## src/rtl/ctrl_pkg.sv

```systemverilog
// -----------------------------------------------------------------------------
// ctrl_pkg
// Shared definitions for the multicycle control unit:
//   - FSM state encoding (plain 3-bit constants, legacy-compatible)
//   - opcode class enum produced by the opcode decoder
//   - opcode table values (8-bit, zero-extended to OPCODE_W by users)
//   - ALU operation codes
// -----------------------------------------------------------------------------
package ctrl_pkg;

    // FSM state encoding
    typedef logic [2:0] state_t;
    localparam state_t ST_FETCH  = 3'd0;
    localparam state_t ST_DECODE = 3'd1;
    localparam state_t ST_EXEC   = 3'd2;
    localparam state_t ST_MEM    = 3'd3;
    localparam state_t ST_WB     = 3'd4;
    localparam state_t ST_HALT   = 3'd5;
    localparam state_t ST_FAULT  = 3'd6;

    // What the sequencer needs to know about an opcode
    typedef enum logic [2:0] {
        CLS_ALU     = 3'd0,   // ALU ops and moves: EXEC then WB
        CLS_LD      = 3'd1,   // EXEC (address), MEM read, WB
        CLS_ST      = 3'd2,   // EXEC (address), MEM write
        CLS_JMP     = 3'd3,   // EXEC only, redirects PC
        CLS_HALT    = 3'd4,   // terminal
        CLS_ILLEGAL = 3'd5    // unknown, retired as a NOP after DECODE
    } op_class_t;

    // Opcode table
    localparam logic [7:0] OP_MOVI = 8'h00;
    localparam logic [7:0] OP_MOVR = 8'h01;
    localparam logic [7:0] OP_LD   = 8'h02;
    localparam logic [7:0] OP_ST   = 8'h03;
    localparam logic [7:0] OP_JMP  = 8'h05;
    localparam logic [7:0] OP_ADD  = 8'h09;
    localparam logic [7:0] OP_SUB  = 8'h0A;
    localparam logic [7:0] OP_AND  = 8'h0B;
    localparam logic [7:0] OP_OR   = 8'h0C;
    localparam logic [7:0] OP_HALT = 8'hFF;

    // ALU operation codes
    localparam logic [1:0] ALU_AND = 2'b00;
    localparam logic [1:0] ALU_OR  = 2'b01;
    localparam logic [1:0] ALU_ADD = 2'b10;   // also used as pass-through
    localparam logic [1:0] ALU_SUB = 2'b11;

    // States in which the unit waits on mem_ready
    function automatic logic is_wait_state(input state_t st);
        return (st == ST_FETCH) || (st == ST_MEM);
    endfunction

endpackage

```

## src/rtl/ctrl_opcode_decode.sv

```systemverilog
// -----------------------------------------------------------------------------
// ctrl_opcode_decode
// Purely combinational classification of an opcode.
// Ports:
//   i_opcode      opcode to classify (the latched IR opcode in the top)
//   o_class       sequencing class (ALU/LD/ST/JMP/HALT/ILLEGAL)
//   o_alu_op      ALU operation used in EXEC (and held through MEM/WB)
//   o_alu_src     ALU B operand select: 1 = immediate, 0 = register
//   o_reg_to_reg  WB source select: 1 for moves, 0 otherwise
//   o_legal       opcode is in the table
// -----------------------------------------------------------------------------
module ctrl_opcode_decode
    import ctrl_pkg::*;
#(
    parameter int OPCODE_W = 8,
    parameter int ALUOP_W  = 2
) (
    input  logic [OPCODE_W-1:0] i_opcode,
    output op_class_t           o_class,
    output logic [ALUOP_W-1:0]  o_alu_op,
    output logic                o_alu_src,
    output logic                o_reg_to_reg,
    output logic                o_legal
);

    always_comb begin
        o_class      = CLS_ILLEGAL;
        o_alu_op     = '0;
        o_alu_src    = 1'b0;
        o_reg_to_reg = 1'b0;
        o_legal      = 1'b1;
        case (i_opcode)
            OPCODE_W'(OP_MOVI): begin
                o_class      = CLS_ALU;
                o_alu_op     = ALUOP_W'(ALU_ADD);
                o_alu_src    = 1'b1;
                o_reg_to_reg = 1'b1;
            end
            OPCODE_W'(OP_MOVR): begin
                o_class      = CLS_ALU;
                o_alu_op     = ALUOP_W'(ALU_ADD);
                o_reg_to_reg = 1'b1;
            end
            OPCODE_W'(OP_ADD): begin
                o_class  = CLS_ALU;
                o_alu_op = ALUOP_W'(ALU_ADD);
            end
            OPCODE_W'(OP_SUB): begin
                o_class  = CLS_ALU;
                o_alu_op = ALUOP_W'(ALU_SUB);
            end
            OPCODE_W'(OP_AND): begin
                o_class  = CLS_ALU;
                o_alu_op = ALUOP_W'(ALU_AND);
            end
            OPCODE_W'(OP_OR): begin
                o_class  = CLS_ALU;
                o_alu_op = ALUOP_W'(ALU_OR);
            end
            OPCODE_W'(OP_LD): begin
                o_class  = CLS_LD;
                o_alu_op = ALUOP_W'(ALU_ADD);   // base + offset
            end
            OPCODE_W'(OP_ST): begin
                o_class  = CLS_ST;
                o_alu_op = ALUOP_W'(ALU_AND);
            end
            OPCODE_W'(OP_JMP): begin
                o_class   = CLS_JMP;
                o_alu_op  = ALUOP_W'(ALU_ADD);
                o_alu_src = 1'b1;               // pass the immediate target
            end
            OPCODE_W'(OP_HALT): begin
                o_class = CLS_HALT;
            end
            default: begin
                o_legal = 1'b0;
            end
        endcase
    end

endmodule

```

## src/rtl/multicycle_control_unit.sv

```systemverilog
// -----------------------------------------------------------------------------
// multicycle_control_unit
// Sequences each instruction through FETCH/DECODE/EXEC/MEM/WB, waiting on a
// memory-ready handshake in FETCH and MEM, and drives the datapath controls.
// Ports:
//   i_clk, i_rst      clock (rising edge), synchronous active-high reset
//   i_opcode          opcode field of the fetched word, sampled on o_ir_load
//   i_mem_ready       memory completes the current read/write this cycle
//   o_ir_load         load IR / latch opcode (FETCH and mem_ready)
//   o_pc_write        update PC (PC+1 in FETCH, jump target in EXEC)
//   o_jump            PC source = jump target
//   o_mem_read        memory read (instruction in FETCH, data in MEM)
//   o_i_or_d          0 = instruction address, 1 = data address
//   o_mem_write       data memory write
//   o_alu_op          ALU operation
//   o_alu_src         ALU B operand: 1 = immediate, 0 = register
//   o_reg_write       register-file write enable (WB)
//   o_reg_to_reg      WB source: 1 = move result, 0 = memory/ALU path
//   o_busy            high except in HALT and FAULT
//   o_halted          sticky, HALT executed
//   o_illegal_op      one-cycle pulse in DECODE for an unknown opcode
//   o_fault           sticky, memory timeout
// -----------------------------------------------------------------------------
module multicycle_control_unit
    import ctrl_pkg::*;
#(
    parameter int OPCODE_W = 8,
    parameter int ALUOP_W  = 2,
    parameter int TIMEOUT  = 15     // 1..255
) (
    input  logic                i_clk,
    input  logic                i_rst,
    input  logic [OPCODE_W-1:0] i_opcode,
    input  logic                i_mem_ready,
    output logic                o_ir_load,
    output logic                o_pc_write,
    output logic                o_jump,
    output logic                o_mem_read,
    output logic                o_i_or_d,
    output logic                o_mem_write,
    output logic [ALUOP_W-1:0]  o_alu_op,
    output logic                o_alu_src,
    output logic                o_reg_write,
    output logic                o_reg_to_reg,
    output logic                o_busy,
    output logic                o_halted,
    output logic                o_illegal_op,
    output logic                o_fault
);

    localparam int CNT_W = 8;

    state_t              r_state;
    state_t              w_next_state;
    logic [OPCODE_W-1:0] r_opcode;
    logic [CNT_W-1:0]    r_wait_cnt;
    logic [CNT_W-1:0]    w_wait_cnt_next;
    logic                w_timeout;
    logic                w_ir_load;

    op_class_t           w_class;
    logic [ALUOP_W-1:0]  w_alu_op;
    logic                w_alu_src;
    logic                w_reg_to_reg;
    logic                w_legal;

    // Decoding is done on the latched opcode so the opcode input only matters
    // in the cycle it is loaded.
    ctrl_opcode_decode #(
        .OPCODE_W (OPCODE_W),
        .ALUOP_W  (ALUOP_W)
    ) u_dec (
        .i_opcode     (r_opcode),
        .o_class      (w_class),
        .o_alu_op     (w_alu_op),
        .o_alu_src    (w_alu_src),
        .o_reg_to_reg (w_reg_to_reg),
        .o_legal      (w_legal)
    );

    assign w_ir_load = (r_state == ST_FETCH) && i_mem_ready;
    assign w_timeout = (r_wait_cnt == CNT_W'(TIMEOUT));

    // The counter only runs while waiting in FETCH/MEM; every other state and
    // every mem_ready return it to zero, which also covers clearing on entry.
    always_comb begin
        w_wait_cnt_next = '0;
        if (is_wait_state(r_state) && !i_mem_ready && !w_timeout)
            w_wait_cnt_next = r_wait_cnt + 1'b1;
    end

    // Next-state logic. In FETCH/MEM a mem_ready that arrives together with
    // the timeout takes priority over the fault.
    always_comb begin
        w_next_state = r_state;
        case (r_state)
            ST_FETCH: begin
                if (i_mem_ready)    w_next_state = ST_DECODE;
                else if (w_timeout) w_next_state = ST_FAULT;
            end
            ST_DECODE: begin
                case (w_class)
                    CLS_HALT:    w_next_state = ST_HALT;
                    CLS_ILLEGAL: w_next_state = ST_FETCH;
                    default:     w_next_state = ST_EXEC;
                endcase
            end
            ST_EXEC: begin
                case (w_class)
                    CLS_JMP:        w_next_state = ST_FETCH;
                    CLS_LD, CLS_ST: w_next_state = ST_MEM;
                    default:        w_next_state = ST_WB;
                endcase
            end
            ST_MEM: begin
                if (i_mem_ready)
                    w_next_state = (w_class == CLS_LD) ? ST_WB : ST_FETCH;
                else if (w_timeout)
                    w_next_state = ST_FAULT;
            end
            ST_WB:    w_next_state = ST_FETCH;
            ST_HALT:  w_next_state = ST_HALT;
            ST_FAULT: w_next_state = ST_FAULT;
            default:  w_next_state = ST_FETCH;
        endcase
    end

    always_ff @(posedge i_clk) begin
        if (i_rst) begin
            r_state    <= ST_FETCH;
            r_opcode   <= '0;
            r_wait_cnt <= '0;
        end else begin
            r_state    <= w_next_state;
            r_wait_cnt <= w_wait_cnt_next;
            if (w_ir_load)
                r_opcode <= i_opcode;
        end
    end

    // Output decode. While rst is asserted everything except busy is forced
    // low so an in-flight memory request is withdrawn immediately.
    always_comb begin
        o_ir_load    = 1'b0;
        o_pc_write   = 1'b0;
        o_jump       = 1'b0;
        o_mem_read   = 1'b0;
        o_i_or_d     = 1'b0;
        o_mem_write  = 1'b0;
        o_alu_op     = '0;
        o_alu_src    = 1'b0;
        o_reg_write  = 1'b0;
        o_reg_to_reg = 1'b0;
        o_busy       = 1'b0;
        o_halted     = 1'b0;
        o_illegal_op = 1'b0;
        o_fault      = 1'b0;
        if (i_rst) begin
            o_busy = 1'b1;
        end else begin
            case (r_state)
                ST_FETCH: begin
                    o_busy     = 1'b1;
                    o_mem_read = 1'b1;
                    o_ir_load  = w_ir_load;
                    o_pc_write = w_ir_load;
                end
                ST_DECODE: begin
                    o_busy       = 1'b1;
                    o_illegal_op = ~w_legal;
                end
                ST_EXEC: begin
                    o_busy     = 1'b1;
                    o_alu_op   = w_alu_op;
                    o_alu_src  = w_alu_src;
                    o_jump     = (w_class == CLS_JMP);
                    o_pc_write = (w_class == CLS_JMP);
                end
                ST_MEM: begin
                    o_busy      = 1'b1;
                    o_i_or_d    = 1'b1;
                    o_mem_read  = (w_class == CLS_LD);
                    o_mem_write = (w_class == CLS_ST);
                    o_alu_op    = w_alu_op;
                    o_alu_src   = w_alu_src;
                end
                ST_WB: begin
                    o_busy       = 1'b1;
                    o_reg_write  = 1'b1;
                    o_reg_to_reg = w_reg_to_reg;
                    o_alu_op     = w_alu_op;
                    o_alu_src    = w_alu_src;
                end
                ST_HALT:  o_halted = 1'b1;
                ST_FAULT: o_fault  = 1'b1;
                default: ;
            endcase
        end
    end

endmodule

```

## config.mk

```make
export PLATFORM = ihp-sg13g2
export DESIGN_NAME = multicycle_control_unit
export DESIGN_NICKNAME = d
export VERILOG_FILES = /design/src/rtl/ctrl_pkg.sv /design/src/rtl/ctrl_opcode_decode.sv /design/src/rtl/multicycle_control_unit.sv
export SDC_FILE = /design/constraint.sdc
export NUM_CORES = 1
export LEC_CHECK = 0
export BUFFER_PORTS_ARGS = -buffer_cell sg13g2_buf_2
export CORE_MARGIN = 20
export CORE_UTILIZATION = 40
export CTS_CLUSTER_DIAMETER = 40
export DETAILED_ROUTE_END_ITERATION = 8
export SETUP_SLACK_MARGIN = 0.05
export SLEW_MARGIN = 30
export SYNTH_ARGS = -nofsm -noshare
export SYNTH_HDL_FRONTEND = slang
export SYNTH_SLANG_ARGS = --single-unit
```

## constraint.sdc

```tcl
create_clock -name i_clk -period 1.46 [get_ports i_clk]
set_input_delay 0.073 -clock i_clk [delete_from_list [all_inputs] [get_ports i_clk]]
set_output_delay 0.073 -clock i_clk [all_outputs]
set_load 0.01 [all_outputs]
```

==> metrics.txt, run 1 <==
# TYPE chip_impl_metric gauge
chip_impl_metric{name="power.clock.fraction",unit="%"} 20.7
chip_impl_metric{name="design.die.area",unit="um2"} 13300
chip_impl_metric{name="num_antenna_cells",unit=""} 0
chip_impl_info{name="holdCritPathClass",value="in -> reg"} 1
chip_impl_metric{name="finalMaxSlewViolations",unit=""} 0
chip_impl_metric{name="power_switching",unit="uW"} 214
chip_impl_metric{name="yosys_register_bits",unit=""} 19
chip_impl_metric{name="worst_ep_arrival_time",unit="ps"} 1250
chip_impl_info{name="cts_tree",value="done"} 1
chip_impl_metric{name="placed_cell_area",unit="um2"} 2610
chip_impl_metric{name="gp_routability_congestion",unit=""} 0.521
chip_impl_metric{name="design_power_total",unit="uW"} 1140
chip_impl_metric{name="layout-drive-gt1-share",unit="%"} 14.8
chip_impl_metric{name="syn_to_final_growth",unit="%"} 19.1
chip_impl_metric{name="grt.total_usage",unit="%"} 4.63
chip_impl_info{name="rsz0062_at_grt",value="no"} 1
chip_impl_metric{name="final.setup_skew",unit="ps"} 4.09
chip_impl_metric{name="avgViaCountPerCell",unit=""} 5.48
chip_impl_metric{name="rows",unit=""} 19
chip_impl_metric{name="synth.top_cell.area_share",unit="%"} 40.8
chip_impl_metric{name="final.min_clock_period",unit="ps"} 1330
chip_impl_metric{name="max_cap_violations",unit=""} 0
chip_impl_metric{name="area.sequential",unit="um2"} 931
chip_impl_metric{name="start_util",unit="%"} 42.4
chip_impl_metric{name="worst_ep_required_time",unit="ps"} 1390
chip_impl_metric{name="dr_total_vias",unit=""} 1150
chip_impl_metric{name="number_of_max_fanout_violations_in_the_final_report",unit=""} 0
chip_impl_metric{name="nNetsFinal",unit=""} 222
chip_impl_metric{name="totalWireLength",unit="mm"} 4.36
chip_impl_metric{name="period_share",unit="%"} 90.9
chip_impl_metric{name="setup_tns",unit="ps"} 0
chip_impl_metric{name="die_width",unit="um"} 116
chip_impl_metric{name="fin_util",unit="%"} 50.5
chip_impl_metric{name="io_buffer_count",unit=""} 25
chip_impl_metric{name="first_global_vias",unit=""} 1158
chip_impl_metric{name="ir_worst_vdd",unit="uV"} 4340
chip_impl_metric{name="clock_sink_count",unit=""} 19
chip_impl_metric{name="internal_dissipation",unit="uW"} 930
chip_impl_metric{name="grt.overflow.total",unit=""} 0
chip_impl_metric{name="detail_route.wl_per_cell",unit="um"} 20.8
chip_impl_metric{name="ys_warn_count",unit=""} 1
chip_impl_info{name="root_buffer",value="sg13g2_buf_4"} 1
chip_impl_info{name="rr_startpoint",value="r_opcode[6]"} 1
chip_impl_metric{name="pre_antenna_drt_iters",unit=""} 4
chip_impl_metric{name="worstPathMaxFanout",unit=""} 4
chip_impl_metric{name="timing.reg2reg.worst_path_depth",unit=""} 6
chip_impl_info{name="post_synth_most_frequent_cells",value="sg13g2_nand2_1 (22), sg13g2_dfrbpq_1 (19), sg13g2_nor2_1 (17), sg13g2_a21oi_1 (13), sg13g2_nand2b_1 (11)"} 1
chip_impl_metric{name="rrSetupSlack",unit="ps"} 210
chip_impl_info{name="yosys.area.top_type",value="sg13g2_dfrbpq_1"} 1
chip_impl_metric{name="grt_antenna_before_repair",unit=""} 0
chip_impl_info{name="regToRegEndpoint",value="r_state[2]"} 1
chip_impl_metric{name="combinationalPowerShare",unit="%"} 13.9
chip_impl_info{name="worst_setup_path_start_kind",value="register"} 1
chip_impl_metric{name="io-pin-count",unit=""} 26
chip_impl_metric{name="seq_area_frac_synth",unit="%"} 40.8
chip_impl_info{name="status",value="complete, no violations"} 1
chip_impl_metric{name="floorplan.tapcells",unit=""} 0
chip_impl_metric{name="cellPowerDensity",unit="nW/um2"} 421
chip_impl_metric{name="timing_hold_violations_final",unit=""} 0
chip_impl_info{name="worstSetupPathType",value="reg -> out"} 1
chip_impl_metric{name="fillCellCount",unit=""} 341
chip_impl_metric{name="seq_power_share",unit="%"} 65.4
chip_impl_metric{name="multi_input_area",unit="um2"} 1220
chip_impl_metric{name="placeableCoreArea",unit="um2"} 5380
chip_impl_metric{name="ctsHtreeMaxLevel",unit=""} 2
chip_impl_metric{name="max_clock_freq",unit="GHz"} 0.753
chip_impl_metric{name="drt.antenna.violating_nets",unit=""} 0
chip_impl_info{name="post-synth-top-count-cell",value="sg13g2_nand2_1"} 1
chip_impl_metric{name="maximum_number_of_pins_on_one_net_before_global_route_repair",unit=""} 9
chip_impl_metric{name="slew_headroom",unit="%"} 86.7
chip_impl_metric{name="worstHoldPathCells",unit=""} 3
chip_impl_info{name="yosys_most_used_dff",value="sg13g2_dfrbpq_1"} 1
chip_impl_info{name="ys_top_cells_by_area",value="sg13g2_dfrbpq_1 (41%), sg13g2_nand2_1 (7.0%), sg13g2_nor2_1 (5.4%)"} 1
chip_impl_metric{name="leakagePower",unit="uW"} 0.172
chip_impl_metric{name="final_design_area_no_fill",unit="um2"} 2720
chip_impl_metric{name="switching_share",unit="%"} 18.7
chip_impl_metric{name="ys_types",unit=""} 28
chip_impl_metric{name="netlist_instances",unit=""} 160
chip_impl_metric{name="clkSlewWorstSetupHoldPaths",unit="ps"} 40
chip_impl_metric{name="die_h",unit="um"} 116
chip_impl_info{name="hold_path_end",value="r_opcode[3]"} 1
chip_impl_metric{name="ctsLongestPathBuffers",unit=""} 2
chip_impl_metric{name="detailed_place_hpwl",unit="mm"} 3.39
chip_impl_metric{name="post-route-drc-count",unit=""} 0
chip_impl_info{name="timing.critical_path.to_type",value="primary output"} 1
chip_impl_metric{name="detailedRoute.firstIterationViolations",unit=""} 77
chip_impl_metric{name="synth_area_per_cell",unit="um2"} 14.3
chip_impl_metric{name="grt_first_pass_wirelength",unit="mm"} 7.07
chip_impl_metric{name="tritoncts.num_buffers",unit=""} 5
chip_impl_metric{name="worstMarginPinSlew",unit="ps"} 334
chip_impl_info{name="hold_start",value="i_opcode[3]"} 1
chip_impl_metric{name="synth_area",unit="um2"} 2280
chip_impl_metric{name="finalSetupViolations",unit=""} 0
chip_impl_metric{name="clkLatencyLatePin",unit="ps"} 180
[power by group through the flow]
stage / registers [uW] / clock network [uW] / logic, uW
6_report: 748 / 237 / 159
5_1_grt: 750 / 266 / 177
4_1_cts: 747 / 248 / 149
3_5_place_dp: 755 / 0 / 148
3_3_place_gp: 755 / 0 / 144
2_1_floorplan: 746 / 0 / 118
[repair_timing]
item,CTS,global route
hold buffers,0,0
setup buffers,0,3
setup endpoints to repair,0,1
resized for setup,0,1
[layout by cell type, fill, tap and decap left out, drive strengths merged, types with 2 or more instances in the layout]
master	count
mux2	4
nand2b	11
xor2	6
nand3	7
nor3	4
and4	3
tiehi	19
o21ai	5
buf	43
nor2b	4
xnor2	3
or4	2
nand2	22
a21oi	13
inv	7
nand4	4
dfrbpq	19
nor2	17
nand3b	2
nor4	4
or2	6
[state kept, by name, summed over array words and instances (netlist names)]
register	count
r_opcode	8
r_wait_cnt	8
r_state	3
[routing by layer]
metal / up-vias / global-route usage [%] / wire (um)
Metal1: 637 / - / -
Metal2: 492 / 11.9 / 2360
Metal3: 21 / 7.24 / 1860
Metal4: 0 / 0 / 136
Metal5: - / 0 / 0
[worst max-delay path, cell delays in order, from the launching register on]
cell and delay (ps):
sg13g2_dfrbpq_1 190, sg13g2_or4_1 250, sg13g2_nand2b_2 140, sg13g2_or2_1 130, sg13g2_or2_1 150, sg13g2_a21oi_1 100
sg13g2_buf_2 120
[cell type report]
type	instances	area share [%]
timing repair buffer	38	11.8
inverter	6	1.20
clock inverter	1	0.200
sequential	19	34.3
multi-input combinational	122	44.8
clock buffer	5	2.67
tie	19	5.08
[worst max-delay path by stage]
stage                 from     endpoint  slack, ps  cells past startpoint
2_1_floorplan  r_opcode[4]   r_state[2]        400                      5
3_5_place_dp   r_opcode[4]   r_state[2]        300                      5
5_1_grt         r_state[1]  o_alu_op[0]         60                      6
4_1_cts        r_opcode[4]   o_pc_write        110                      6
6_report       r_opcode[6]   o_pc_write        130                      6
3_3_place_gp   r_opcode[4]   r_state[2]        320                      5
[metrics by stage]
stage | hold slack (ps) | instances | setup WS [ps]
after global placement | 245 | 201 | 320
after detailed placement | 251 | 201 | 300
after global routing | 43.5 | 210 | 56.3
after floorplan | 126 | 178 | 399
final | 58.1 | 210 | 132
after CTS | 49.6 | 207 | 107
[cells by family after synthesis]
family / Yosys count / share of synthesized area [%]
and+or+nand+nor: 87 / 33.7
DFF: 19 / 40.8
xor gates and xnor gates: 9 / 5.73
muxes: 5 / 4.85
other: 1 / 0.318
buffers and inverters: 18 / 5.81
AOI/OAI and AO/OA: 21 / 8.83
Note: power is estimated with default switching activity, not from simulation.
==> run 2: changes to the inputs <==
Settings changed: RECOVER_POWER set to 50.
==> run 2 against run 1 <==
  * Sequential share of layout area up 0.14 points
  * Combinational power about the same
  * Clock power about the same
  * Worst hold slack about the same
  * Non-clock buffer count unchanged
  * Final cell count unchanged
  * Sequential power about the same
  * Clock skew about the same
  * First-iteration DRC count down 6.5%
  * Design area down 0.40%
  * Global-route usage unchanged
  * Wire length down 0.41%
==> metrics.txt, run 2 (same netlist as run 1, synthesis figures left out) <==
# TYPE chip_impl_metric gauge
chip_impl_info{name="status",value="complete, no violations"} 1
chip_impl_info{name="reg.largest.list",value="r_opcode x8, r_wait_cnt x8, r_state x3"} 1
chip_impl_metric{name="pre_antenna_drt_iters",unit=""} 4
chip_impl_metric{name="worst_ep_required_time",unit="ps"} 1390
chip_impl_metric{name="clock_sink_count",unit=""} 19
chip_impl_metric{name="detail_route.wl_per_cell",unit="um"} 20.7
chip_impl_info{name="worstSetupPathType",value="reg -> out"} 1
chip_impl_metric{name="cellPowerDensity",unit="nW/um2"} 423
chip_impl_metric{name="layout.cells.non_filler",unit=""} 210
chip_impl_metric{name="num_antenna_cells",unit=""} 0
chip_impl_info{name="holdCritPathClass",value="in -> reg"} 1
chip_impl_metric{name="final_design_area_no_fill",unit="um2"} 2710
chip_impl_metric{name="placed_cells",unit=""} 201
chip_impl_metric{name="design.die.area",unit="um2"} 13300
chip_impl_metric{name="number_of_max_fanout_violations_in_the_final_report",unit=""} 0
chip_impl_metric{name="clkLatencyLatePin",unit="ps"} 180
chip_impl_metric{name="multi_input_area",unit="um2"} 1220
chip_impl_metric{name="worst_ep_arrival_time",unit="ps"} 1250
chip_impl_metric{name="placeableCoreArea",unit="um2"} 5380
chip_impl_info{name="regToRegEndpoint",value="r_state[2]"} 1
chip_impl_metric{name="totalWireLength",unit="mm"} 4.34
chip_impl_metric{name="floorplan.tapcells",unit=""} 0
chip_impl_info{name="layout_common_cells",value="sg13g2_nand2_1 (22), sg13g2_buf_2 (19), sg13g2_buf_1 (19), sg13g2_dfrbpq_1 (19), sg13g2_tiehi (19)"} 1
chip_impl_info{name="hold_path_end",value="r_opcode[3]"} 1
chip_impl_metric{name="drt.antenna.violating_nets",unit=""} 0
chip_impl_metric{name="area.sequential",unit="um2"} 931
chip_impl_metric{name="finalSetupViolations",unit=""} 0
chip_impl_info{name="timing.critical_path.to_type",value="primary output"} 1
chip_impl_metric{name="ir_worst_vdd",unit="uV"} 4320
chip_impl_metric{name="leakagePower",unit="uW"} 0.171
chip_impl_metric{name="max_cap_violations",unit=""} 0
chip_impl_metric{name="detailed_place_hpwl",unit="mm"} 3.39
chip_impl_metric{name="rrSetupSlack",unit="ps"} 210
chip_impl_metric{name="nNetsFinal",unit=""} 222
chip_impl_metric{name="tritoncts.num_buffers",unit=""} 5
chip_impl_metric{name="first_global_vias",unit=""} 1158
chip_impl_info{name="root_buffer",value="sg13g2_buf_4"} 1
chip_impl_metric{name="maximum_number_of_pins_on_one_net_before_global_route_repair",unit=""} 9
chip_impl_info{name="critPathMostFrequentCell",value="sg13g2_or2_1"} 1
chip_impl_metric{name="dr_total_vias",unit=""} 1165
chip_impl_info{name="worst_setup_path_start_kind",value="register"} 1
chip_impl_metric{name="timing.reg2reg.worst_path_depth",unit=""} 6
chip_impl_metric{name="rows",unit=""} 19
chip_impl_metric{name="ctsHtreeMaxLevel",unit=""} 2
chip_impl_metric{name="grt.total_usage",unit="%"} 4.63
chip_impl_metric{name="grt.overflow.total",unit=""} 0
chip_impl_metric{name="setup_tns",unit="ps"} 0
chip_impl_metric{name="io_buffer_count",unit=""} 25
chip_impl_metric{name="avgViaCountPerCell",unit=""} 5.55
chip_impl_info{name="critPathSlowestCell",value="sg13g2_or4_1"} 1
chip_impl_metric{name="layout-drive-gt1-share",unit="%"} 11.9
chip_impl_metric{name="final.min_clock_period",unit="ps"} 1330
chip_impl_metric{name="clkSlewWorstSetupHoldPaths",unit="ps"} 40
chip_impl_info{name="cts_tree",value="done"} 1
chip_impl_metric{name="post-route-drc-count",unit=""} 0
chip_impl_metric{name="worstHoldPathCells",unit=""} 3
chip_impl_metric{name="timing_hold_violations_final",unit=""} 0
chip_impl_metric{name="die_width",unit="um"} 116
chip_impl_metric{name="die_h",unit="um"} 116
chip_impl_metric{name="max_clock_freq",unit="GHz"} 0.754
chip_impl_metric{name="io-pin-count",unit=""} 26
chip_impl_metric{name="ctsLongestPathBuffers",unit=""} 2
chip_impl_info{name="path_cells",value="or4_1 -> nand2b_2 -> or2_1 -> or2_1 -> a21oi_1 -> buf_2"} 1
chip_impl_metric{name="start_util",unit="%"} 42.4
chip_impl_metric{name="gp_routability_congestion",unit=""} 0.521
chip_impl_metric{name="worstMarginPinSlew",unit="ps"} 334
chip_impl_metric{name="period_share",unit="%"} 90.8
chip_impl_metric{name="final.setup_skew",unit="ps"} 4.09
chip_impl_metric{name="slew_headroom",unit="%"} 86.7
chip_impl_info{name="rr_startpoint",value="r_opcode[6]"} 1
chip_impl_info{name="layout.cells.most_common",value="sg13g2_nand2_1"} 1
chip_impl_metric{name="design_power_total",unit="uW"} 1140
chip_impl_info{name="rsz0062_at_grt",value="no"} 1
chip_impl_metric{name="finalMaxSlewViolations",unit=""} 0
chip_impl_metric{name="grt_antenna_before_repair",unit=""} 0
chip_impl_metric{name="fillCellCount",unit=""} 345
chip_impl_metric{name="syn_to_final_growth",unit="%"} 18.6
chip_impl_metric{name="placed_cell_area",unit="um2"} 2610
chip_impl_metric{name="grt_first_pass_wirelength",unit="mm"} 7.07
chip_impl_metric{name="worstPathMaxFanout",unit=""} 4
chip_impl_metric{name="critPathMaxStageDelay",unit="ps"} 250
chip_impl_info{name="hold_start",value="i_opcode[3]"} 1
chip_impl_metric{name="detailedRoute.firstIterationViolations",unit=""} 72
chip_impl_metric{name="cts-hold-fix-buffers",unit=""} 0
==> run 2: per-stage QoR <==
| stage | hold WS, ps | setup WS [ps] | utilization (%) |
|---|---|---|---|
| after floorplan | 126 | 399 | - |
| after global placement | 245 | 320 | 48.5 |
| after detailed placement | 251 | 300 | 48.5 |
| after CTS | 49.6 | 107 | 50.0 |
| after global routing | 43.5 | 56.3 | 50.3 |
| final | 58.2 | 134 | 50.3 |
==> run 2: final cells by class <==
class                      instances  share of cell area [%]
clock inverter                     1                   0.201
sequential                        19                    34.4
clock buffer                       5                    2.68
tie                               19                    5.10
timing repair buffer              38                    11.5
inverter                           6                    1.21
multi-input combinational        122                    44.9
==> run 2: worst max-delay path by stage <==
stage	startpoint	endpoint	slack, ps	cells after the start
6_report	r_opcode[6]	o_pc_write	130	6
5_1_grt	r_state[1]	o_alu_op[0]	60	6
4_1_cts	r_opcode[4]	o_pc_write	110	6
3_5_place_dp	r_opcode[4]	r_state[2]	300	5
3_3_place_gp	r_opcode[4]	r_state[2]	320	5
2_1_floorplan	r_opcode[4]	r_state[2]	400	5
==> run 2: routing by layer <==
| layer | wire length [um] | GRT usage, % |
|---|---|---|
| Metal3 | 1870 | 7.24 |
| Metal5 | 0 | 0 |
| Metal2 | 2350 | 11.9 |
| Metal4 | 122 | 0 |
==> run 2: where the power goes <==
part           internal, uW  switching (uW)
clock                   128             109
sequential              732            16.3
combinational          70.3            88.1
total                   930             214
==> run 2: repair_timing <==
| item | 4_1_cts | 5_1_grt |
|---|---|---|
| setup endpoints to repair | 0 | 1 |
| resized for setup | 0 | 1 |
| setup buffers | 0 | 3 |
==> run 2: worst max-delay path: cells and delay by family, from the launching register on <==
| family | cells | cell delay (ps) |
|---|---|---|
| AND/OR/NAND/NOR | 4 | 670 |
| flip-flops | 1 | 190 |
| buffers and inverters | 1 | 120 |
| AO/OA/AOI/OAI | 1 | 100 |
==> run 3: changes to the inputs <==
Settings changed: BUFFER_PORTS_ARGS -buffer_cell sg13g2_buf_2 to unset, DONT_BUFFER_PORTS set to 1.
==> run 3 against run 2 <==
  * Utilization fell by 1.9 points
  * Power decreased by 0.88%
  * Worst hold slack worse by 41 ps
  * Non-clock buffer count shrank 21
  * Final cell count fell by 10%
==> metrics.txt, run 3 (same netlist as run 1, synthesis figures left out) <==
# TYPE chip_impl_metric gauge
chip_impl_metric{name="final.setup_skew",unit="ps"} 4.45
chip_impl_metric{name="grt.overflow.total",unit=""} 0
chip_impl_metric{name="tritoncts.num_buffers",unit=""} 5
chip_impl_metric{name="maximum_number_of_pins_on_one_net_before_global_route_repair",unit=""} 10
chip_impl_metric{name="grt_first_pass_wirelength",unit="mm"} 6.75
chip_impl_metric{name="detail_route.wl_per_cell",unit="um"} 22.2
chip_impl_info{name="layout_common_cells",value="sg13g2_nand2_1 (22), sg13g2_dfrbpq_1 (19), sg13g2_tiehi (19)"} 1
chip_impl_metric{name="syn_to_final_growth",unit="%"} 14.2
chip_impl_info{name="hold_path_end",value="r_state[2]"} 1
chip_impl_metric{name="start_util",unit="%"} 42.4
chip_impl_info{name="timing.critical_path.to_type",value="primary output"} 1
chip_impl_metric{name="placed_cells",unit=""} 174
chip_impl_metric{name="finalMaxSlewViolations",unit=""} 0
chip_impl_metric{name="detailed_place_hpwl",unit="mm"} 3.24
chip_impl_metric{name="fillCellCount",unit=""} 338
chip_impl_metric{name="avgViaCountPerCell",unit=""} 5.89
chip_impl_info{name="worst_setup_path_start_kind",value="register"} 1
chip_impl_metric{name="layout.cells.non_filler",unit=""} 189
chip_impl_info{name="path_cells",value="buf_1 -> nand2b_1 -> o21ai_1 -> nand2b_1 -> or2_1 -> nor4_2"} 1
chip_impl_metric{name="grt_antenna_before_repair",unit=""} 0
chip_impl_info{name="reg.largest.list",value="r_opcode x8, r_wait_cnt x8, r_state x3"} 1
chip_impl_metric{name="period_share",unit="%"} 87.6
chip_impl_metric{name="post-route-drc-count",unit=""} 0
chip_impl_metric{name="leakagePower",unit="uW"} 0.179
chip_impl_info{name="cts_tree",value="done"} 1
chip_impl_metric{name="rrSetupSlack",unit="ps"} 280
chip_impl_metric{name="clkLatencyLatePin",unit="ps"} 180
chip_impl_metric{name="die_width",unit="um"} 116
chip_impl_metric{name="area.sequential",unit="um2"} 931
chip_impl_metric{name="finalSetupViolations",unit=""} 0
chip_impl_metric{name="setup_tns",unit="ps"} 0
chip_impl_metric{name="num_antenna_cells",unit=""} 0
chip_impl_metric{name="timing_hold_violations_final",unit=""} 0
chip_impl_metric{name="nNetsFinal",unit=""} 201
chip_impl_metric{name="drt.antenna.violating_nets",unit=""} 0
chip_impl_info{name="rsz0062_at_grt",value="no"} 1
chip_impl_metric{name="io-pin-count",unit=""} 26
chip_impl_info{name="holdCritPathClass",value="in -> reg"} 1
chip_impl_metric{name="number_of_max_fanout_violations_in_the_final_report",unit=""} 0
chip_impl_metric{name="gp_routability_congestion",unit=""} 0.529
chip_impl_metric{name="grt_use_metal4",unit="%"} 0
chip_impl_metric{name="placeableCoreArea",unit="um2"} 5380
chip_impl_metric{name="cellPowerDensity",unit="nW/um2"} 435
chip_impl_info{name="critPathSlowestCell",value="sg13g2_dfrbpq_1"} 1
chip_impl_metric{name="max_clock_freq",unit="GHz"} 0.782
chip_impl_metric{name="worstMarginPinSlew",unit="ps"} 317
chip_impl_info{name="hold_start",value="i_rst"} 1
chip_impl_metric{name="timing.reg2reg.worst_path_depth",unit=""} 5
chip_impl_metric{name="design.die.area",unit="um2"} 13300
chip_impl_info{name="status",value="complete, no violations"} 1
chip_impl_metric{name="io_buffer_count",unit=""} 0
chip_impl_metric{name="grtUsagemetal2",unit="%"} 11.2
chip_impl_metric{name="die_h",unit="um"} 116
chip_impl_info{name="regToRegEndpoint",value="r_state[2]"} 1
chip_impl_metric{name="floorplan.tapcells",unit=""} 0
chip_impl_metric{name="cts_setup_buffers",unit=""} 0
chip_impl_metric{name="clkSlewWorstSetupHoldPaths",unit="ps"} 40
chip_impl_metric{name="max_cap_violations",unit=""} 0
chip_impl_metric{name="grt.total_usage",unit="%"} 4.53
chip_impl_metric{name="first_global_vias",unit=""} 1098
chip_impl_info{name="gr-max-usage-layer",value="Metal2"} 1
chip_impl_info{name="worstSetupPathType",value="reg -> out"} 1
chip_impl_metric{name="clock_sink_count",unit=""} 19
chip_impl_metric{name="worst_ep_required_time",unit="ps"} 1390
chip_impl_metric{name="dr_total_vias",unit=""} 1114
chip_impl_metric{name="critPathMaxStageDelay",unit="ps"} 260
chip_impl_info{name="critPathMostFrequentCell",value="sg13g2_nand2b_1"} 1
chip_impl_metric{name="worst_ep_arrival_time",unit="ps"} 1210
chip_impl_info{name="rr_startpoint",value="r_opcode[4]"} 1
chip_impl_metric{name="ctsHtreeMaxLevel",unit=""} 2
chip_impl_metric{name="layout-drive-gt1-share",unit="%"} 3.17
chip_impl_metric{name="detailedRoute.firstIterationViolations",unit=""} 64
chip_impl_metric{name="ir_worst_vdd",unit="uV"} 2970
chip_impl_metric{name="worstHoldPathCells",unit=""} 2
chip_impl_metric{name="multi_input_area",unit="um2"} 1220
chip_impl_metric{name="final.min_clock_period",unit="ps"} 1280
chip_impl_info{name="layout.cells.most_common",value="sg13g2_nand2_1"} 1
chip_impl_metric{name="grt.metal3_usage",unit="%"} 7.35
chip_impl_metric{name="ctsLongestPathBuffers",unit=""} 2
chip_impl_metric{name="rows",unit=""} 19
chip_impl_metric{name="totalWireLength",unit="mm"} 4.20
chip_impl_metric{name="pre_antenna_drt_iters",unit=""} 4
chip_impl_metric{name="worstPathMaxFanout",unit=""} 8
chip_impl_metric{name="slew_headroom",unit="%"} 87.4
chip_impl_info{name="root_buffer",value="sg13g2_buf_4"} 1
## run 3: layout make-up
class | count | share of cell area (%)
inverter | 6 | 1.25
multi-input combinational | 122 | 46.9
clock buffer | 5 | 2.79
sequential | 19 | 35.7
timing repair buffer | 17 | 7.87
tie | 19 | 5.29
clock inverter | 1 | 0.209
## run 3: stage by stage
stage	utilization, %	area [um2]	total power (uW)	setup slack, ps	hold slack (ps)
after global placement	44.1	2370	880	319	138
after CTS	48.2	2590	1140	106	10.4
after global routing	48.4	2610	1190	87.3	3.58
final	48.4	2610	1130	181	17.0
after detailed placement	44.1	2370	882	310	139
after floorplan	-	2410	863	399	126
## run 3: worst max-delay path: cells and delay by family (launching register included)
kind / cells / cell delay, ps
AND/OR/NAND/NOR: 4 / 530
flip-flops: 1 / 260
buffers and inverters: 1 / 190
AO/OA/AOI/OAI: 1 / 50
## run 3: what timing repair did
item,4_1_cts,5_1_grt
hold endpoints to repair,8,0
hold buffers,9,0
endpoints found under the setup margin,0,1
gates resized for setup,0,1
## run 3: power breakdown
group	switching, uW	internal [uW]
registers	16.7	732
logic	80.2	65.7
clock network	111	128
## run 3: worst max path at each step
stage           startpoint     endpoint  slack (ps)  cells after the start
2_1_floorplan  r_opcode[4]   r_state[2]         400                      5
3_3_place_gp    r_state[1]  o_alu_op[0]         320                      6
3_5_place_dp   r_opcode[4]   r_state[2]         310                      5
4_1_cts         r_state[1]  o_alu_op[0]         110                      6
5_1_grt         r_state[1]  o_alu_op[0]          90                      6
6_report        r_state[1]  o_alu_op[0]         180                      6
## run 3: layer usage
layer	vias up	wire, um
Metal3	14	1960
Metal5	-	0
Metal2	505	2180
Metal4	0	64
Metal1	595	-
